$ cat config.mk
export PLATFORM = ihp-sg13g2
export DESIGN_NAME = led_frame_rx
export DESIGN_NICKNAME = d
export VERILOG_FILES = /design/src/rtl/led_pkg.sv /design/src/rtl/led_sig_sync.sv /design/src/rtl/led_frame_rx.sv
export SDC_FILE = /design/constraint.sdc
export NUM_CORES = 1
export LEC_CHECK = 0
export BUFFER_PORTS_ARGS = -buffer_cell sg13g2_buf_2
export CAP_MARGIN = 20
export CORE_MARGIN = 20
export CORE_UTILIZATION = 35
export DETAILED_ROUTE_END_ITERATION = 12
export PLACE_DENSITY = 0.57
export SYNTH_ARGS = -nofsm -noshare
export SYNTH_HDL_FRONTEND = slang
export SYNTH_SLANG_ARGS = --single-unit
export TNS_END_PERCENT = 10
$ cat constraint.sdc
create_clock -name clk -period 2.1 [get_ports clk]
set_clock_uncertainty 0.2 [all_clocks]
set_input_delay 0.63 -clock clk [delete_from_list [all_inputs] [get_ports clk]]
set_output_delay 0.63 -clock clk [all_outputs]
set_load 0.005 [all_outputs]
$ cat src/rtl/led_pkg.sv
// Shared types and constants for the LED strip link: 24-bit word layout,
// pad nibble value and the receiver state encoding.
package led_pkg;

    localparam int BITS_PER_LED = 24;
    localparam logic [3:0] PAD_NIBBLE = 4'hF;

    typedef struct packed {
        logic [3:0] r;
        logic [3:0] pad0;
        logic [3:0] g;
        logic [3:0] pad1;
        logic [3:0] b;
        logic [3:0] pad2;
    } led_word_t;

    typedef enum logic [1:0] {
        IDLE = 2'd0,
        RECV = 2'd1,
        DONE = 2'd2
    } rx_state_t;

    // True when any filler nibble of the word differs from the pad value.
    function automatic logic pad_bad(input led_word_t w);
        return (w.pad0 != PAD_NIBBLE) || (w.pad1 != PAD_NIBBLE) || (w.pad2 != PAD_NIBBLE);
    endfunction

endpackage

$ cat src/rtl/led_sig_sync.sv
// Brings the asynchronous cko/sdo pair into the clk domain through matched
// flop chains and flags cko rising edges on the synchronized copy.
module led_sig_sync #(
    parameter int SYNC_STAGES = 2
) (
    input  logic clk,
    input  logic rstn,
    input  logic cko_i,
    input  logic sdo_i,
    output logic sdo_s,
    output logic cko_rise
);

    logic [SYNC_STAGES-1:0] cko_sync_q, cko_sync_d;
    logic [SYNC_STAGES-1:0] sdo_sync_q, sdo_sync_d;
    logic                   cko_prev_q, cko_prev_d;

    // Identical depth on both chains keeps sdo aligned to its cko edge.
    always_comb begin
        cko_sync_d = {cko_sync_q[SYNC_STAGES-2:0], cko_i};
        sdo_sync_d = {sdo_sync_q[SYNC_STAGES-2:0], sdo_i};
        cko_prev_d = cko_sync_q[SYNC_STAGES-1];
    end

    always_ff @(posedge clk or negedge rstn) begin
        if (!rstn) begin
            cko_sync_q <= '0;
            sdo_sync_q <= '0;
            cko_prev_q <= 1'b0;
        end else begin
            cko_sync_q <= cko_sync_d;
            sdo_sync_q <= sdo_sync_d;
            cko_prev_q <= cko_prev_d;
        end
    end

    assign sdo_s    = sdo_sync_q[SYNC_STAGES-1];
    assign cko_rise = cko_sync_q[SYNC_STAGES-1] & ~cko_prev_q;

endmodule

$ cat src/rtl/led_frame_rx.sv
// LED link receiver: deserializes 24-bit LED words from the synchronized
// cko/sdo pair, strobes each pixel and summarizes the frame on idle timeout.
module led_frame_rx
    import led_pkg::*;
#(
    parameter int LED_NUM     = 47,
    parameter int IDLE_CYC    = 64,
    parameter int SYNC_STAGES = 2
) (
    input  logic                       clk,
    input  logic                       rstn,
    input  logic                       enable,
    input  logic                       cko_i,
    input  logic                       sdo_i,
    output logic                       pix_valid,
    output logic [$clog2(LED_NUM)-1:0] pix_idx,
    output logic [3:0]                 pix_r,
    output logic [3:0]                 pix_g,
    output logic [3:0]                 pix_b,
    output logic                       pix_pad_err,
    output logic                       frame_done,
    output logic                       frame_err,
    output logic                       busy,
    output rx_state_t                  dbg_state
);

    localparam int IDX_W  = $clog2(LED_NUM);
    localparam int CNT_W  = $clog2(LED_NUM + 2);
    localparam int IDLE_W = $clog2(IDLE_CYC);
    localparam int BW     = BITS_PER_LED;

    localparam logic [CNT_W-1:0]  LED_NUM_C  = CNT_W'(LED_NUM);
    localparam logic [CNT_W-1:0]  WORD_SAT_C = CNT_W'(LED_NUM + 1);
    localparam logic [4:0]        LAST_BIT_C = 5'(BW - 1);
    localparam logic [IDLE_W-1:0] IDLE_TO_C  = IDLE_W'(IDLE_CYC - 1);

    logic sdo_s;
    logic cko_rise;

    led_sig_sync #(
        .SYNC_STAGES (SYNC_STAGES)
    ) u_sync (
        .clk      (clk),
        .rstn     (rstn),
        .cko_i    (cko_i),
        .sdo_i    (sdo_i),
        .sdo_s    (sdo_s),
        .cko_rise (cko_rise)
    );

    rx_state_t         state_q, state_d;
    logic [BW-1:0]     shift_q, shift_d;
    logic [4:0]        bit_cnt_q, bit_cnt_d;
    logic [CNT_W-1:0]  word_cnt_q, word_cnt_d;
    logic [IDLE_W-1:0] idle_cnt_q, idle_cnt_d;
    logic              ovf_q, ovf_d;
    logic              pix_valid_q, pix_valid_d;
    logic [IDX_W-1:0]  pix_idx_q, pix_idx_d;
    logic [3:0]        pix_r_q, pix_r_d;
    logic [3:0]        pix_g_q, pix_g_d;
    logic [3:0]        pix_b_q, pix_b_d;
    logic              pix_pad_err_q, pix_pad_err_d;
    logic              frame_done_q, frame_done_d;
    logic              frame_err_q, frame_err_d;
    led_word_t         word_next;

    always_comb begin
        state_d       = state_q;
        shift_d       = shift_q;
        bit_cnt_d     = bit_cnt_q;
        word_cnt_d    = word_cnt_q;
        idle_cnt_d    = idle_cnt_q;
        ovf_d         = ovf_q;
        pix_valid_d   = 1'b0;
        pix_idx_d     = pix_idx_q;
        pix_r_d       = pix_r_q;
        pix_g_d       = pix_g_q;
        pix_b_d       = pix_b_q;
        pix_pad_err_d = pix_pad_err_q;
        frame_done_d  = 1'b0;
        frame_err_d   = 1'b0;
        word_next     = (shift_q << 1) | BW'(sdo_s);

        if (!enable) begin
            // Abort: drop any partial word, no frame summary.
            state_d    = IDLE;
            shift_d    = '0;
            bit_cnt_d  = '0;
            word_cnt_d = '0;
            idle_cnt_d = '0;
            ovf_d      = 1'b0;
        end else begin
            case (state_q)
                IDLE: begin
                    if (cko_rise) begin
                        state_d    = RECV;
                        shift_d    = BW'(sdo_s);
                        bit_cnt_d  = 5'd1;
                        word_cnt_d = '0;
                        idle_cnt_d = '0;
                        ovf_d      = 1'b0;
                    end
                end
                RECV: begin
                    // An edge always beats a coincident idle timeout.
                    if (cko_rise) begin
                        shift_d    = word_next;
                        idle_cnt_d = '0;
                        if (bit_cnt_q == LAST_BIT_C) begin
                            bit_cnt_d = '0;
                            if (word_cnt_q < LED_NUM_C) begin
                                pix_valid_d   = 1'b1;
                                pix_idx_d     = word_cnt_q[IDX_W-1:0];
                                pix_r_d       = word_next.r;
                                pix_g_d       = word_next.g;
                                pix_b_d       = word_next.b;
                                pix_pad_err_d = pad_bad(word_next);
                            end else begin
                                ovf_d = 1'b1;
                            end
                            if (word_cnt_q < WORD_SAT_C) begin
                                word_cnt_d = word_cnt_q + 1'b1;
                            end
                        end else begin
                            bit_cnt_d = bit_cnt_q + 5'd1;
                        end
                    end else if (idle_cnt_q == IDLE_TO_C) begin
                        state_d      = DONE;
                        frame_done_d = 1'b1;
                        frame_err_d  = (word_cnt_q != LED_NUM_C) || (bit_cnt_q != 5'd0) || ovf_q;
                    end else begin
                        idle_cnt_d = idle_cnt_q + 1'b1;
                    end
                end
                DONE: begin
                    // Edges arriving here are deliberately dropped.
                    state_d    = IDLE;
                    shift_d    = '0;
                    bit_cnt_d  = '0;
                    word_cnt_d = '0;
                    idle_cnt_d = '0;
                    ovf_d      = 1'b0;
                end
                default: begin
                    state_d = IDLE;
                end
            endcase
        end
    end

    always_ff @(posedge clk or negedge rstn) begin
        if (!rstn) begin
            state_q       <= IDLE;
            shift_q       <= '0;
            bit_cnt_q     <= '0;
            word_cnt_q    <= '0;
            idle_cnt_q    <= '0;
            ovf_q         <= 1'b0;
            pix_valid_q   <= 1'b0;
            pix_idx_q     <= '0;
            pix_r_q       <= '0;
            pix_g_q       <= '0;
            pix_b_q       <= '0;
            pix_pad_err_q <= 1'b0;
            frame_done_q  <= 1'b0;
            frame_err_q   <= 1'b0;
        end else begin
            state_q       <= state_d;
            shift_q       <= shift_d;
            bit_cnt_q     <= bit_cnt_d;
            word_cnt_q    <= word_cnt_d;
            idle_cnt_q    <= idle_cnt_d;
            ovf_q         <= ovf_d;
            pix_valid_q   <= pix_valid_d;
            pix_idx_q     <= pix_idx_d;
            pix_r_q       <= pix_r_d;
            pix_g_q       <= pix_g_d;
            pix_b_q       <= pix_b_d;
            pix_pad_err_q <= pix_pad_err_d;
            frame_done_q  <= frame_done_d;
            frame_err_q   <= frame_err_d;
        end
    end

    // Strobes are masked combinationally so a disable silences them at once.
    assign pix_valid   = pix_valid_q & enable;
    assign pix_idx     = pix_idx_q;
    assign pix_r       = pix_r_q;
    assign pix_g       = pix_g_q;
    assign pix_b       = pix_b_q;
    assign pix_pad_err = pix_pad_err_q;
    assign frame_done  = frame_done_q & enable;
    assign frame_err   = frame_err_q & enable;
    assign busy        = (state_q == RECV);
    assign dbg_state   = state_q;

endmodule

$ cat ihp-sg13g2_excerpts/config.mk
# Excerpt of ihp-sg13g2/config.mk
# The design's config.mk overrides what is set with ?=.
export DONT_USE_CELLS += \
sg13g2_lgcp_1 \
sg13g2_sighold \
sg13g2_slgcp_1 \
sg13g2_dfrbp_2
export CORE_MARGIN ?= 17.5
export PLACE_DENSITY ?= 0.65
export MIN_ROUTING_LAYER    ?= Metal2
export MAX_ROUTING_LAYER    ?= Metal5
$ cat ihp-sg13g2_excerpts/tech.lef
# Excerpt of ihp-sg13g2/lef/sg13g2_tech.lef
LAYER Metal1
  TYPE ROUTING ;
  DIRECTION HORIZONTAL ;
  PITCH 0.42 ;
  WIDTH 0.16 ;
END Metal1
LAYER Metal2
  TYPE ROUTING ;
  DIRECTION VERTICAL ;
  PITCH 0.48 ;
  WIDTH 0.20 ;
END Metal2
LAYER Metal3
  TYPE ROUTING ;
  DIRECTION HORIZONTAL ;
  PITCH 0.42 ;
  WIDTH 0.20 ;
END Metal3
LAYER Metal4
  TYPE ROUTING ;
  DIRECTION VERTICAL ;
  PITCH 0.48 ;
  WIDTH 0.20 ;
END Metal4
LAYER Metal5
  TYPE ROUTING ;
  DIRECTION HORIZONTAL ;
  PITCH 0.42 ;
  WIDTH 0.20 ;
END Metal5
# Excerpt of ihp-sg13g2/lef/sg13g2_stdcell.lef
SITE CoreSite
  CLASS CORE ;
  SIZE 0.48 BY 3.78 ;
END CoreSite
$ cat ihp-sg13g2_excerpts/setRC.tcl
# Excerpt of ihp-sg13g2/setRC.tcl
# Resistance in kohm and capacitance in pF, per um of wire. Final timing uses extracted values instead.
set_layer_rc -layer Metal2 -resistance 2.53519E-03 -capacitance 1.69121E-04
set_layer_rc -layer Metal3 -resistance 1.54329E-03 -capacitance 1.82832E-04
set_layer_rc -layer Metal4 -resistance 6.31424E-04 -capacitance 1.66454E-04
set_layer_rc -layer Metal5 -resistance 6.84051E-04 -capacitance 8.57431E-05
set_wire_rc -signal -resistance 2.07259E-03 -capacitance 1.73072E-04
set_wire_rc -clock -resistance 2.48603E-03 -capacitance 1.44812E-04
$ cat ihp-sg13g2_excerpts/cells.lib
/* An excerpt, not the whole library; the values are those that the flow read. Cells: for some kinds
   of gate, the type with the most instances after synthesis (run 1). Some cells of the worst setup
   path after layout (run 1) are included. Some of that path's arcs have their delay table, with
   only the index points near the path's slews and loads. Further tables are examples, with their
   first few index points only. Other cells, attributes and tables are omitted. */
/* ihp-sg13g2/lib/sg13g2_stdcell_typ_1p20V_25C.lib */
library (sg13g2_stdcell_typ_1p20V_25C) {
  delay_model : table_lookup;
  capacitive_load_unit (1,pf);
  leakage_power_unit : "1pW";
  time_unit : "1ns";
  voltage_unit : "1V";
  nom_temperature : 25;
  nom_voltage : 1.2;
  operating_conditions (sg13g2_stdcell_typ_1p20V_25C) {
    process : 1;
    temperature : 25;
    voltage : 1.2;
  }
  power_lut_template (POWER_7x7ds1) {
    variable_1 : input_transition_time;
    variable_2 : total_output_net_capacitance;
  }
  lu_table_template (TIMING_DELAY_7x7ds1) {
    variable_1 : input_net_transition;
    variable_2 : total_output_net_capacitance;
  }
  power_lut_template (passive_POWER_7x1ds1) {
    variable_1 : input_transition_time;
  }
  cell (sg13g2_and2_1) {
    area : 9.072;
    pin (X) {
      direction : "output";
      function : "(A*B)";
      max_capacitance : 0.3;
      timing () {
        related_pin : "A";
        timing_sense : positive_unate;
        timing_type : combinational;
        cell_rise (TIMING_DELAY_7x7ds1) {
          index_1 ("0.0186, 0.0966, 0.174");
          index_2 ("0.001, 0.0234, 0.039");
          values ( \
            "0.0662975, 0.135082, 0.178785", \
            "0.0984872, 0.168245, 0.211872", \
            "0.119611, 0.190195, 0.234048" \
          );
        }
      }
    }
    pin (A) {
      direction : "input";
      capacitance : 0.00254256;
    }
    pin (B) {
      direction : "input";
      capacitance : 0.00253612;
    }
  }
  cell (sg13g2_buf_2) {
    area : 9.072;
    pin (X) {
      direction : "output";
      function : "A";
      max_capacitance : 0.6;
      timing () {
        related_pin : "A";
        timing_sense : positive_unate;
        timing_type : combinational;
        cell_rise (TIMING_DELAY_7x7ds1) {
          index_1 ("0.0186, 0.0966, 0.174");
          index_2 ("0.001, 0.0468");
          values ( \
            "0.0560683, 0.126202", \
            "0.0935084, 0.164723", \
            "0.117733, 0.190429" \
          );
        }
      }
    }
    pin (A) {
      direction : "input";
      capacitance : 0.00261926;
    }
  }
  cell (sg13g2_dfrbpq_1) {
    area : 48.9888;
    cell_leakage_power : 510.516;
    pin (Q) {
      direction : "output";
      function : "IQ";
      max_capacitance : 0.3;
    }
    pin (CLK) {
      direction : "input";
      capacitance : 0.00276968;
      internal_power () {
        rise_power (passive_POWER_7x1ds1) {
          index_1 ("0.0186, 0.0966, 0.174");
          values ( \
            "0.0110468, 0.0106605, 0.0106869" \
          );
        }
      }
    }
    pin (D) {
      direction : "input";
      capacitance : 0.00141962;
    }
    pin (RESET_B) {
      direction : "input";
      capacitance : 0.00508666;
    }
    ff (IQ,IQN) {
      clear : "RESET_B'";
      clocked_on : "CLK";
      next_state : "D";
    }
  }
  cell (sg13g2_inv_1) {
    area : 5.4432;
    cell_leakage_power : 63.0032;
    pin (Y) {
      direction : "output";
      function : "!(A)";
      max_capacitance : 0.3;
    }
    pin (A) {
      direction : "input";
      capacitance : 0.00286745;
    }
  }
  cell (sg13g2_nand4_1) {
    area : 10.8864;
    cell_leakage_power : 91.5718;
    pin (Y) {
      direction : "output";
      function : "!(A*B*C*D)";
      max_capacitance : 0.3;
      internal_power () {
        related_pin : "D";
        rise_power (POWER_7x7ds1) {
          index_1 ("0.0186, 0.0966, 0.174");
          index_2 ("0.001, 0.0234");
          values ( \
            "0.00263713, 0.00259477", \
            "0.00240867, 0.00250077", \
            "0.00243424, 0.00243788" \
          );
        }
      }
    }
    pin (A) {
      direction : "input";
      capacitance : 0.00287103;
    }
    pin (B) {
      direction : "input";
      capacitance : 0.00301034;
    }
    pin (C) {
      direction : "input";
      capacitance : 0.00302907;
    }
    pin (D) {
      direction : "input";
      capacitance : 0.00299934;
    }
  }
  cell (sg13g2_o21ai_1) {
    area : 9.072;
    cell_leakage_power : 126.64;
    pin (Y) {
      direction : "output";
      function : "!((A1+A2)*B1)";
      max_capacitance : 0.3;
    }
    pin (A1) {
      direction : "input";
      capacitance : 0.00337155;
    }
    pin (A2) {
      direction : "input";
      capacitance : 0.0033406;
    }
    pin (B1) {
      direction : "input";
      capacitance : 0.00320963;
    }
  }
}
# Word level (Yosys, flattened, before mapping)
# Index checks and enable logic that the tools add are counted.
[word_totals]
out_inout_bits = 25
elab_cells = 100
reg_bits = 70
in_bits = 5
[op_classes]
muxes = 43
n_reduce_logical = 12
bitwise = 6
magnitude_cmp = 2
add_sub_neg = 3
eq_ne = 17
[op_table]
columns = ["op", "n"]
rows = [
  ["23-bit two-way mux", 3],
  ["23-bit one-hot mux with 3 select lines", 1],
  ["6-bit two-way mux", 8],
  ["6-bit one-hot mux with 3 select lines", 2],
  ["24-bit by 1-bit OR with 24-bit output", 1],
  ["5-bit two-way mux", 4],
  ["1-bit two-way mux", 18],
  ["4-bit != test, second input constant", 4],
  ["5-bit one-hot mux with 3 select lines", 1],
  ["5-bit AND reduction", 3],
  ["6-bit by 1-bit adder with 6-bit output, second input constant", 2],
  ["6-bit < comparator, second input constant", 2],
  ["3-bit by 2-bit != test with 1-bit output, second input constant", 4],
  ["3-bit != test, second input constant", 3],
  ["3-bit AND reduction", 3],
  ["2-bit two-way mux", 4],
  ["6-bit equality test, second input constant", 1],
  ["6-bit != test, second input constant", 1],
  ["5-bit by 1-bit adder with 5-bit output, second input constant", 1],
  ["5-bit equality test, second input constant", 1],
  ["5-bit nonzero test", 1],
  ["1-bit bitwise AND", 4],
  ["1-bit logical OR", 4],
  ["4-bit by 1-bit != test with 1-bit output, second input constant", 1],
  ["6 further kinds", 6],
]

# Logic depth before layout (Yosys ltp)
# Gate-level depths: netlist (run 1).
[depth]
depth_word = 7
mapped_depth = 7
ltp_nobuf = 4

# Hierarchy
# From an unflattened synthesis (run 1), not the netlist that was laid out.
[unflattened]
hier_cells = 284
area_unflattened_um2 = 5657.1
[modules_own_cells]
columns = ["mod", "area_each_um2", "n_inst", "seq_area_each_um2", "cells_each"]
rows = [
  ["led_frame_rx", 5399.4, 1, 3184.3, 278],
  ["led_sig_sync", 257.6, 1, 244.9, 6],
]

# Least setup slack after synthesis (run 1)
# OpenSTA, ideal clock, no wires.
[synth_path]
kind = "input to output"
from = "input enable"
to = "output frame_done"
t_arrival_ps = 1101
n_path_buf = 3
slack_ps = 169
t_required_ps = 1270
path_stages = 4
cell_sequence = "buf_8 > buf_1 > buf_1 > and2_1"
[synth_via]
elab_chain_cells = 1
[synth_rtl]
columns = ["item", "line", "text"]
rows = [
  ["start: declaration", "led_frame_rx.sv:12", "input logic enable,"],
  ["1-bit bitwise AND", "led_frame_rx.sv:192", "assign frame_done = frame_done_q & enable;"],
  ["end: declaration", "led_frame_rx.sv:21", "output logic frame_done,"],
]
# No other way between the ends.

# Worst setup path in the final report (run 1)
[layout_path]
from = "input enable"
to = "output pix_valid"
[layout_via]
elab_chain_cells = 1
[layout_rtl]
columns = ["item", "line", "text"]
rows = [
  ["1-bit bitwise AND", "led_frame_rx.sv:186", "assign pix_valid = pix_valid_q & enable;"],
  ["end: declaration", "led_frame_rx.sv:15", "output logic pix_valid,"],
]
# No other way between the ends.

# Use of the excerpt's cells after synthesis (run 1)
[synth_cells_by_type]
columns = ["lib_cell", "n", "total_area_um2"]
rows = [
  ["dfrbpq_1", 70, 3429.2],
  ["o21ai_1", 34, 308.4],
  ["inv_1", 34, 185.1],
  ["nand4_1", 31, 337.5],
  ["and2_1", 11, 99.8],
  ["buf_2", 7, 63.5],
  ["types not in the excerpt (23)", 130, 1473.0],
  ["total", 317, 5896.5],
]

# Worst setup path after layout (run 1), arc by arc
# Loads are pin plus wire capacitance. Wire resistance can move a delay away from a plain table lookup.
[layout_path_start]
kind = "input to output"
port_arrival_ns = 0.6300
[layout_path_arcs]
columns = ["lib_cell", "pins", "edge_in_out", "wire_delay_in_ns", "input_transition_ns", "load_pF", "arc_delay_ns", "out_arrival_ns"]
rows = [
  ["buf_2", "A->X", "rise->rise", 0.0001, 0.0001, 0.0310, 0.0924, 0.7224],
  ["and2_1", "A->X", "rise->rise", 0.0010, 0.0720, 0.0116, 0.1211, 0.8446],
  ["buf_2", "A->X", "rise->rise", 0.0002, 0.0590, 0.0090, 0.0878, 0.9326],
]
[layout_capture]
t_arrival_ns = 0.9328
t_required_ns = 1.2700
slack_ns = 0.3372

==> reports/qor.yml, run 1 <==
detailed_routing:
  wirelength_mm: 9.96
  drc: 0
  vias: 2439
  firstDrtPassIters: 4
  dr_wl_metal4_microns: 202
  drt_iter0_markers: 138
  wl_metal3_mm: 4.58
  wl_metal2_mm: 5.19
  wl_per_cell_microns: 25.3
  ant_nets: 0
  via_per_inst: 6.19
synthesis:
  synth_area_leaders: "dfrbpq_1 58%, mux2_1 7.1%, nand4_1 5.7%, o21ai_1 5.2%, inv_1 3.1%"
  seq_area_frac_synth: 0.582
  syn_area_sq_um: 5900
  ys_warn_count: 1
  ys_types: 29
  synth.ff_latch_count: 70
  postSynthAreaPerCell_sq_um: 18.6
  synth_top_area_frac: 0.582
  synthesis.nets: 322
  synth_top_area_cell: "dfrbpq_1"
  synthCells: 317
sta:
  finalCritPeriodShare: 0.839
  worst_slack_ps: 337
  slew-limit-headroom: 0.811
  slew_viol_final: 0
  rsz0062_at_grt: "false"
  max_freq_mhz: 567
  hold_viol: 0
  drv_fanout: 1
  fin_tns_setup_ps: 0
  period_minus_slack_ps: 1760
  finalSetupViolations: 0
  worstMarginPinSlew_ps: 473
floorplan:
  nWellTaps: 0
  start_util: 0.365
  row_count: 33
  dieHeight_microns: 170
  fp.coreArea_sq_um: 16200
  die_area_sq_um: 28800
  die_w_microns: 170
  pin_count: 30
place:
  hpwl_mm: 7.47
  port_buffers: 29
  place_ws_ps: 188
  place.gp.congestion: 0.467
cts:
  post-cts-setup-buffers: 0
  cts_buffers: 17
  cts_tree: "done"
  clkSlewWorstSetupHoldPaths_ps: 30
  cts_buffer_depth: 2
  clock_latency_ps: 340
  cts-root-buf: "buf_4"
  htreeDepth: 4
  clock-sinks: 70
  cts-resized-gates: 0
grt:
  overflow: 0
  busiest_layer: "Metal2"
  grtUsagemetal4: 0.00112
  grt_pass1_vias: 2617
  antenna_found_initial: 0
  grt_use_total: 0.0512
  grt_use_metal3: 0.0824
  grt_pass1_wl_mm: 16.5
  grt_max_degree: 17
  use_metal2: 0.127
finish:
  antennaDiodeCount: 0
  final_cell_mix: "70 x dfrbpq_1, 44 x inv_1, 35 x buf_1, 34 x o21ai_1, 32 x buf_2"
  drive_gt1_frac: 0.135
  final_net_count: 391
  final_common_cell: "dfrbpq_1"
  area_growth_pct: 14.1
  fillers: 995
worst_setup_path:
  cp.arrival_ps: 930
  critPathKind: "in -> out"
  reg2regPathDepth: 6
  end_kind: "primary output"
  startpoint_type: "primary input"
  required_ps: 1270
  path_max_fanout: 6
hold_path:
  holdPathStages: 0
  hold_path_class: "reg -> reg"
job:
  cap_violations: 0
power_and_ir_drop:
  power_density_nw_per_um2: 427
  ir_drop_v: 0.00206
  p_leak_nw: 622
run_status:
  status: "complete, but fails checks"
  violations: "max-fanout violations"
## sequential cells by signal (all words and copies together) (netlist names), 2 cells and up
name and count:
word_cnt_q 6, pix_idx 6, shift_q 23, u_sync.cko_sync_q 2
pix_b 4, bit_cnt_q 5, pix_r 4, dbg_state 2
idle_cnt_q 6, u_sync.sdo_sync_q 2, pix_g 4
## routing by layer
layer   vias up  share of wire
Metal5        -              0
Metal4        0          0.020
Metal3       37           0.46
Metal2     1083           0.52
Metal1     1319              -
## Yosys cell counts, drive strengths merged
library cell,instances
mux2,23
nand3,11
or4,1
a22oi,8
and2,11
nor2b,3
a21o,6
nand4,31
nor2,12
nand2,9
a21oi,13
dfrbpq,70
nor3,9
or3,1
inv,34
nor4,3
nand2b,10
or2,3
buf,20
o21ai,34
nand3b,1
and4,1
and3,3
## power breakdown
part	total (mW)	switching, mW	internal (mW)
combinational	0.0966	0.0663	0.0303
clock	0.959	0.370	0.588
sequential	1.82	0.00582	1.81
total	2.87	0.442	2.43
## timing repair
item	CTS	global route
hold buffers	2	0
setup endpoints to repair	0	0
endpoints found under the hold margin	2	0
## worst max-delay path, stage by stage
cell and delay [ps]:
buf_2 90, and2_1 120, buf_2 90
## worst paths after layout
path	from	slack [ps]	to
max	enable	340	pix_valid
min	u_sync.cko_sync_q[1]	20	u_sync.cko_prev_q
max reg2reg	dbg_state[1]	510	pix_g[1]
min reg2reg	u_sync.cko_sync_q[1]	20	u_sync.cko_prev_q
max in group asynchronous	rstn	950	idle_cnt_q[5]
min in group asynchronous	rstn	350	u_sync.sdo_sync_q[1]
## cell type report
cell class / count / area, sq um / area share
clock buffer: 17 / 392 / 0.0582
clock inverter: 10 / 54.4 / 0.00809
inverter: 34 / 185 / 0.0275
multi-input combinational: 193 / 2070 / 0.307
sequential: 70 / 3430 / 0.510
timing repair buffer: 70 / 601 / 0.0892
## kinds of logic after synthesis
| group | Yosys count | share of synthesized area |
|---|---|---|
| compound gates | 61 | 0.100 |
| buf+inv | 54 | 0.0677 |
| flops | 70 | 0.582 |
| mux | 23 | 0.0708 |
| simple gates | 109 | 0.180 |
## per-stage QoR
stage	hold WS, ps	std cells	power (mW)	utilization	instance area (sq um)
2_1_floorplan	-16.4	317	1.88	-	5900
3_3_place_gp	-14.2	365	1.93	0.387	6250
6_report	20.8	394	2.87	0.416	6730
3_5_place_dp	-15.8	365	1.93	0.387	6250
4_1_cts	25.0	394	2.90	0.416	6730
5_1_grt	37.9	394	2.96	0.416	6730
(Power assumes the default switching activity.)
==> inputs of run 2 (changes only) <==
- clock period: 2.1 -> 1.8 ns (I/O delays scaled with it)
==> reports/qor.yml, run 2 (same netlist as run 1, synthesis figures left out) <==
detailed_routing:
  drt_iter0_markers: 126  # was 138
  via_per_inst: 6.26  # was 6.19
  firstDrtPassIters: 4  # unchanged
  wl_per_cell_microns: 24.5  # was 25.3 microns
  vias: 2510  # was 2,439
  ant_nets: 0  # unchanged
  drc: 0  # unchanged
  wirelength_mm: 9.84  # was 9.96 mm
finish:
  largest_reg_flops: 23  # unchanged
  post-route-util: 0.421  # was 0.416
  final_common_cell: "dfrbpq_1"  # unchanged
  area_growth_pct: 15.4  # was 14.1%
  final_net_count: 398  # was 391
  final_cells: 401  # was 394
  multiInputGateArea_sq_um: 2070  # about the same
  regMostFlops: "shift_q"  # unchanged
  drive_gt1_frac: 0.145  # was 0.135
  antennaDiodeCount: 0  # unchanged
  area.sequential_sq_um: 3430  # unchanged
  fillers: 1002  # was 995
  final_cell_mix: "70 x dfrbpq_1, 44 x inv_1, 38 x buf_1, 34 x o21ai_1, 34 x buf_2"  # was 70 x dfrbpq_1, 44 x inv_1, 35 x buf_1, 34 x o21ai_1, 32 x buf_2
worst_setup_path:
  end_kind: "primary output"  # unchanged
  critPathKind: "reg -> out"  # was in -> out
  critical_path_buf_inv_count: 2  # unchanged
  required_ps: 1060  # was 1270 ps
  startpoint_type: "register"  # was primary input
  cp.arrival_ps: 920  # was 930 ps
  path_max_fanout: 7  # was 6
  critical-path-top-delay-family: "flip-flops"  # was buffers and inverters
  max_stage_delay_ps: 230  # was 120 ps
  path_cells: "buf_1 -> nor2b_2 -> buf_2"  # was buf_2 -> and2_1 -> buf_2
  crit_slowest_cell: "dfrbpq_1"  # was and2_1
grt:
  antenna_found_initial: 0  # unchanged
  grt_pass1_vias: 2608  # was 2,617
  grt_use_total: 0.0498  # was 0.0512
  grt_pass1_wl_mm: 16.3  # was 16.5 mm
  grt_max_degree: 17  # unchanged
  overflow: 0  # unchanged
place:
  placed_cells: 372  # was 365
  hpwl_mm: 7.41  # was 7.47 mm
  place.gp.congestion: 0.468  # was 0.467
  port_buffers: 29  # unchanged
job:
  cap_violations: 0  # unchanged
sta:
  rsz0062_at_grt: "false"  # unchanged
  worstMarginPinSlew_ps: 451  # was 473 ps
  fin_tns_setup_ps: 0  # unchanged
  period_minus_slack_ps: 1660
  slew_viol_final: 0  # unchanged
  drv_fanout: 1  # unchanged
  max_freq_mhz: 603
  finalSetupViolations: 0  # unchanged
  worst_hold_slack_ps: 22.0  # was 20.8 ps
  finalCritPeriodShare: 0.921
  slew-limit-headroom: 0.820  # was 0.811
  hold_viol: 0  # unchanged
floorplan:
  pin_count: 30  # unchanged
  row_count: 33  # unchanged
  start_util: 0.365  # unchanged
  die_area_sq_um: 28800  # unchanged
  die_w_microns: 170  # unchanged
  fp.coreArea_sq_um: 16200  # unchanged
  dieHeight_microns: 170  # unchanged
  nWellTaps: 0  # unchanged
cts:
  clkSlewWorstSetupHoldPaths_ps: 30  # about the same
  cts_buffer_depth: 2  # unchanged
  htreeDepth: 4  # unchanged
  cts_buffers: 17  # unchanged
  cts_tree: "done"  # unchanged
  clock_latency_ps: 330  # was 340 ps
  cts-root-buf: "buf_4"  # unchanged
  clock-sinks: 70  # unchanged
hold_path:
  hold_path_class: "reg -> reg"  # unchanged
power_and_ir_drop:
  ir_drop_v: 0.00528  # was 0.00206 V
  p_leak_nw: 614  # was 622 nW
  power_density_nw_per_um2: 493  # was 427 nW/um^2
run_status:
  status: "complete, but fails checks"  # unchanged
  violations: "max-fanout violations"  # unchanged
run 2: cell count changes in the layout (fill, tap and decap cells not counted):
cell	previous run	this run
buf_4	1	3
nor2b_1	2	1
buf_1	35	38
nor2b_2	1	2
buf_2	32	34
run 2: what timing repair did:
| item | 4_1_cts | 5_1_grt |
|---|---|---|
| hold endpoints to repair | 2 | 0 |
| hold buffers | 2 | 0 |
| setup buffers | 0 | 0 |
| gates resized for setup | 0 | 1 |
| setup endpoints to repair | 0 | 2 |
run 2: final timing paths:
path                       cells past startpoint                 start  slack [ps]                end
max                                            3          dbg_state[1]         140               busy
min                                            0  u_sync.cko_sync_q[1]          20  u_sync.cko_prev_q
max reg2reg                                    5     u_sync.cko_prev_q         160        shift_q[12]
min reg2reg                                    0  u_sync.cko_sync_q[1]          20  u_sync.cko_prev_q
max in group asynchronous                      3                  rstn         750       bit_cnt_q[4]
min in group asynchronous                      1                  rstn         250        shift_q[10]
run 2: through the flow:
| step | instance area (sq um) | power (mW) | setup WS, ps |
|---|---|---|---|
| finish | 6800 | 3.35 | 142 |
| global route | 6800 | 3.44 | 5.74 |
| global placement | 6320 | 2.25 | 126 |
| detailed placement | 6320 | 2.25 | 112 |
| floorplan | 5900 | 2.20 | 49.0 |
| CTS | 6800 | 3.37 | 14.5 |
run 2: cell type report:
cell class,count,share of cell area
Sequential cell,70,0.504
Multi-Input combinational cell,193,0.305
Timing Repair Buffer,77,0.0984
Clock buffer,17,0.0576
Inverter,34,0.0272
Clock inverter,10,0.00800
run 2: report_power, final:
part / switching (mW) / internal (mW) / total (mW)
Clock: 0.435 / 0.686 / 1.12
Sequential: 0.00704 / 2.11 / 2.12
Combinational: 0.0770 / 0.0382 / 0.115
run 2: routing by layer:
layer   vias up  global-route usage  wire length (microns)
Metal1     1331                   -                      -
Metal2     1125               0.124                   5180
Metal3       54              0.0791                   4460
Metal4        0             0.00112                    199
Metal5        -                   0                      0
run 2: worst register-to-register path, delay by kind of cell, from the launching register on:
| kind | cells | stage delay, ps |
|---|---|---|
| flops | 1 | 180 |
| compound gates | 2 | 500 |
| buf+inv | 1 | 250 |
| simple gates | 2 | 380 |
==> inputs of run 3 (changes only) <==
- CORE_MARGIN: 20 -> unset
- CTS_BUF_LIST: unset -> sg13g2_buf_4
==> reports/qor.yml, run 3 (same netlist as run 1, synthesis figures left out) <==
sta:
  slew-limit-headroom: 0.839  # was 0.820
  finalCritPeriodShare: 0.950  # was 0.921
  fin_tns_setup_ps: 0  # unchanged
  hold_viol: 0  # unchanged
  finalSetupViolations: 0  # unchanged
  rsz0062_at_grt: "false"  # unchanged
  period_minus_slack_ps: 1710  # was 1660 ps
  worstMarginPinSlew_ps: 403  # was 451 ps
  max_freq_mhz: 585  # was 603 MHz
  drv_fanout: 1  # unchanged
  slew_viol_final: 0  # unchanged
  worst_slack_ps: 90.7  # was 142 ps
grt:
  grt_pass1_vias: 2585  # was 2,608
  overflow: 0  # unchanged
  grt_use_total: 0.0536  # was 0.0498
  grt_pass1_wl_mm: 16.3  # unchanged
  grt_max_degree: 17  # unchanged
  antenna_found_initial: 0  # unchanged
power_and_ir_drop:
  p_leak_nw: 620  # was 614 nW
  power_density_nw_per_um2: 445  # was 493 nW/um^2
  ir_drop_v: 0.00420  # was 0.00528 V
finish:
  final_net_count: 398  # unchanged
  drive_gt1_frac: 0.140  # was 0.145
  area_growth_pct: 12.6  # was 15.4%
  antennaDiodeCount: 0  # unchanged
  post-route-util: 0.412  # was 0.421
  final_common_cell: "dfrbpq_1"  # unchanged
  final_cell_mix: "70 x dfrbpq_1, 44 x inv_1, 39 x buf_1, 35 x buf_2, 34 x o21ai_1"  # was 70 x dfrbpq_1, 44 x inv_1, 38 x buf_1, 34 x o21ai_1, 34 x buf_2
  regMostFlops: "shift_q"  # unchanged
  largest_reg_flops: 23  # unchanged
worst_setup_path:
  crit_slowest_cell: "buf_1"  # was dfrbpq_1
  end_kind: "primary output"  # unchanged
  startpoint_type: "primary input"  # was register
  r2r_slack_ps: 200  # was 160 ps
  critPathKind: "in -> out"  # was reg -> out
  path_cells: "buf_2 -> buf_1 -> and2_1 -> buf_2"  # was buf_1 -> nor2b_2 -> buf_2
  critical-path-top-delay-family: "buffers and inverters"  # was flip-flops
  cp.arrival_ps: 970  # was 920 ps
  critical_path_buf_inv_count: 3  # was 2
  required_ps: 1060  # about the same
  critPathMostFrequentCell: "buf_2"
  path_max_fanout: 6  # was 7
  max_stage_delay_ps: 150  # was 230 ps
cts:
  clkSlewWorstSetupHoldPaths_ps: 40  # was 30 ps
  cts_tree: "done"  # unchanged
  cts_buffer_depth: 2  # unchanged
  clock_latency_ps: 280  # was 330 ps
  post-cts-setup-buffers: 0  # unchanged
  clock-sinks: 70  # unchanged
  cts-root-buf: "buf_4"  # unchanged
  cts_buffers: 17  # unchanged
  htreeDepth: 4  # unchanged
run_status:
  violations: "max-fanout violations"  # unchanged
  status: "complete, but fails checks"  # unchanged
detailed_routing:
  firstDrtPassIters: 4  # unchanged
  drt_iter0_markers: 193  # was 126
  vias: 2526  # was 2,510
  via_per_inst: 6.30  # was 6.26
  wirelength_mm: 9.99  # was 9.84 mm
  ant_nets: 0  # unchanged
  drc: 0  # unchanged
  wl_per_cell_microns: 24.9  # was 24.5 microns
job:
  cap_violations: 0  # unchanged
floorplan:
  row_count: 33  # unchanged
  die_area_sq_um: 27200  # was 28,800 sq um
  die_w_microns: 165  # was 170 microns
  nWellTaps: 0  # unchanged
  dieHeight_microns: 165  # was 170 microns
  fp.coreArea_sq_um: 16100  # was 16,200 sq um
  start_util: 0.366  # was 0.365
  pin_count: 30  # unchanged
place:
  hpwl_mm: 7.42  # was 7.41 mm
  place_ws_ps: 61.0  # was 112 ps
  port_buffers: 29  # unchanged
  place.gp.congestion: 0.461  # was 0.468
hold_path:
  hold_path_class: "reg -> reg"  # unchanged
-- run 3: cell types whose count changed in the layout (fill, tap and decap cells not counted) --
cell / previous run / this run
buf_1: 38 / 39
buf_2: 34 / 35
buf_4: 3 / 17
buf_8: 17 / 1
nor2b_1: 1 / 2
nor2b_2: 2 / 1
-- run 3: final cells by class --
cell class | count | area (sq um)
Inverter | 34 | 185
Clock buffer | 17 | 247
Clock inverter | 10 | 54.4
Multi-Input combinational cell | 193 | 2070
Fill cell | 997 | 9470
Sequential cell | 70 | 3430
Timing Repair Buffer | 77 | 657
-- run 3: path summary, 6_finish.rpt --
path | start | to | cells past startpoint
max | enable | frame_err | 4
min | u_sync.cko_sync_q[1] | u_sync.cko_prev_q | 0
max in group asynchronous | rstn | pix_idx[2] | 3
min reg2reg | u_sync.cko_sync_q[1] | u_sync.cko_prev_q | 0
max reg2reg | u_sync.cko_prev_q | shift_q[9] | 5
min in group asynchronous | rstn | shift_q[15] | 1
-- run 3: what timing repair did --
item                                   CTS  global route
gates resized for setup                  0             0
endpoints found under the hold margin    2             0
hold buffers                             2             0
-- run 3: per-layer routing --
| metal | routed length [microns] | GRT usage | share of wire |
|---|---|---|---|
| Metal5 | 0 | 0 | 0 |
| Metal3 | 4710 | 0.0880 | 0.47 |
| Metal4 | 152 | 0 | 0.015 |
| Metal2 | 5130 | 0.131 | 0.51 |
-- run 3: metrics by stage --
stage	instance area [sq um]	instances	hold WS [ps]	power [mW]
after floorplan	5900	317	-16.4	2.20
after CTS	6640	401	26.8	2.98
final	6640	401	23.5	2.96
after global placement	6310	372	-16.0	2.25
after global routing	6640	401	36.1	3.06
after detailed placement	6310	372	-15.8	2.25
-- run 3: where the power goes --
part | switching, mW | internal, mW | total [mW]
Clock | 0.368 | 0.360 | 0.729
Combinational | 0.0781 | 0.0382 | 0.116
Sequential | 0.00657 | 2.11 | 2.11
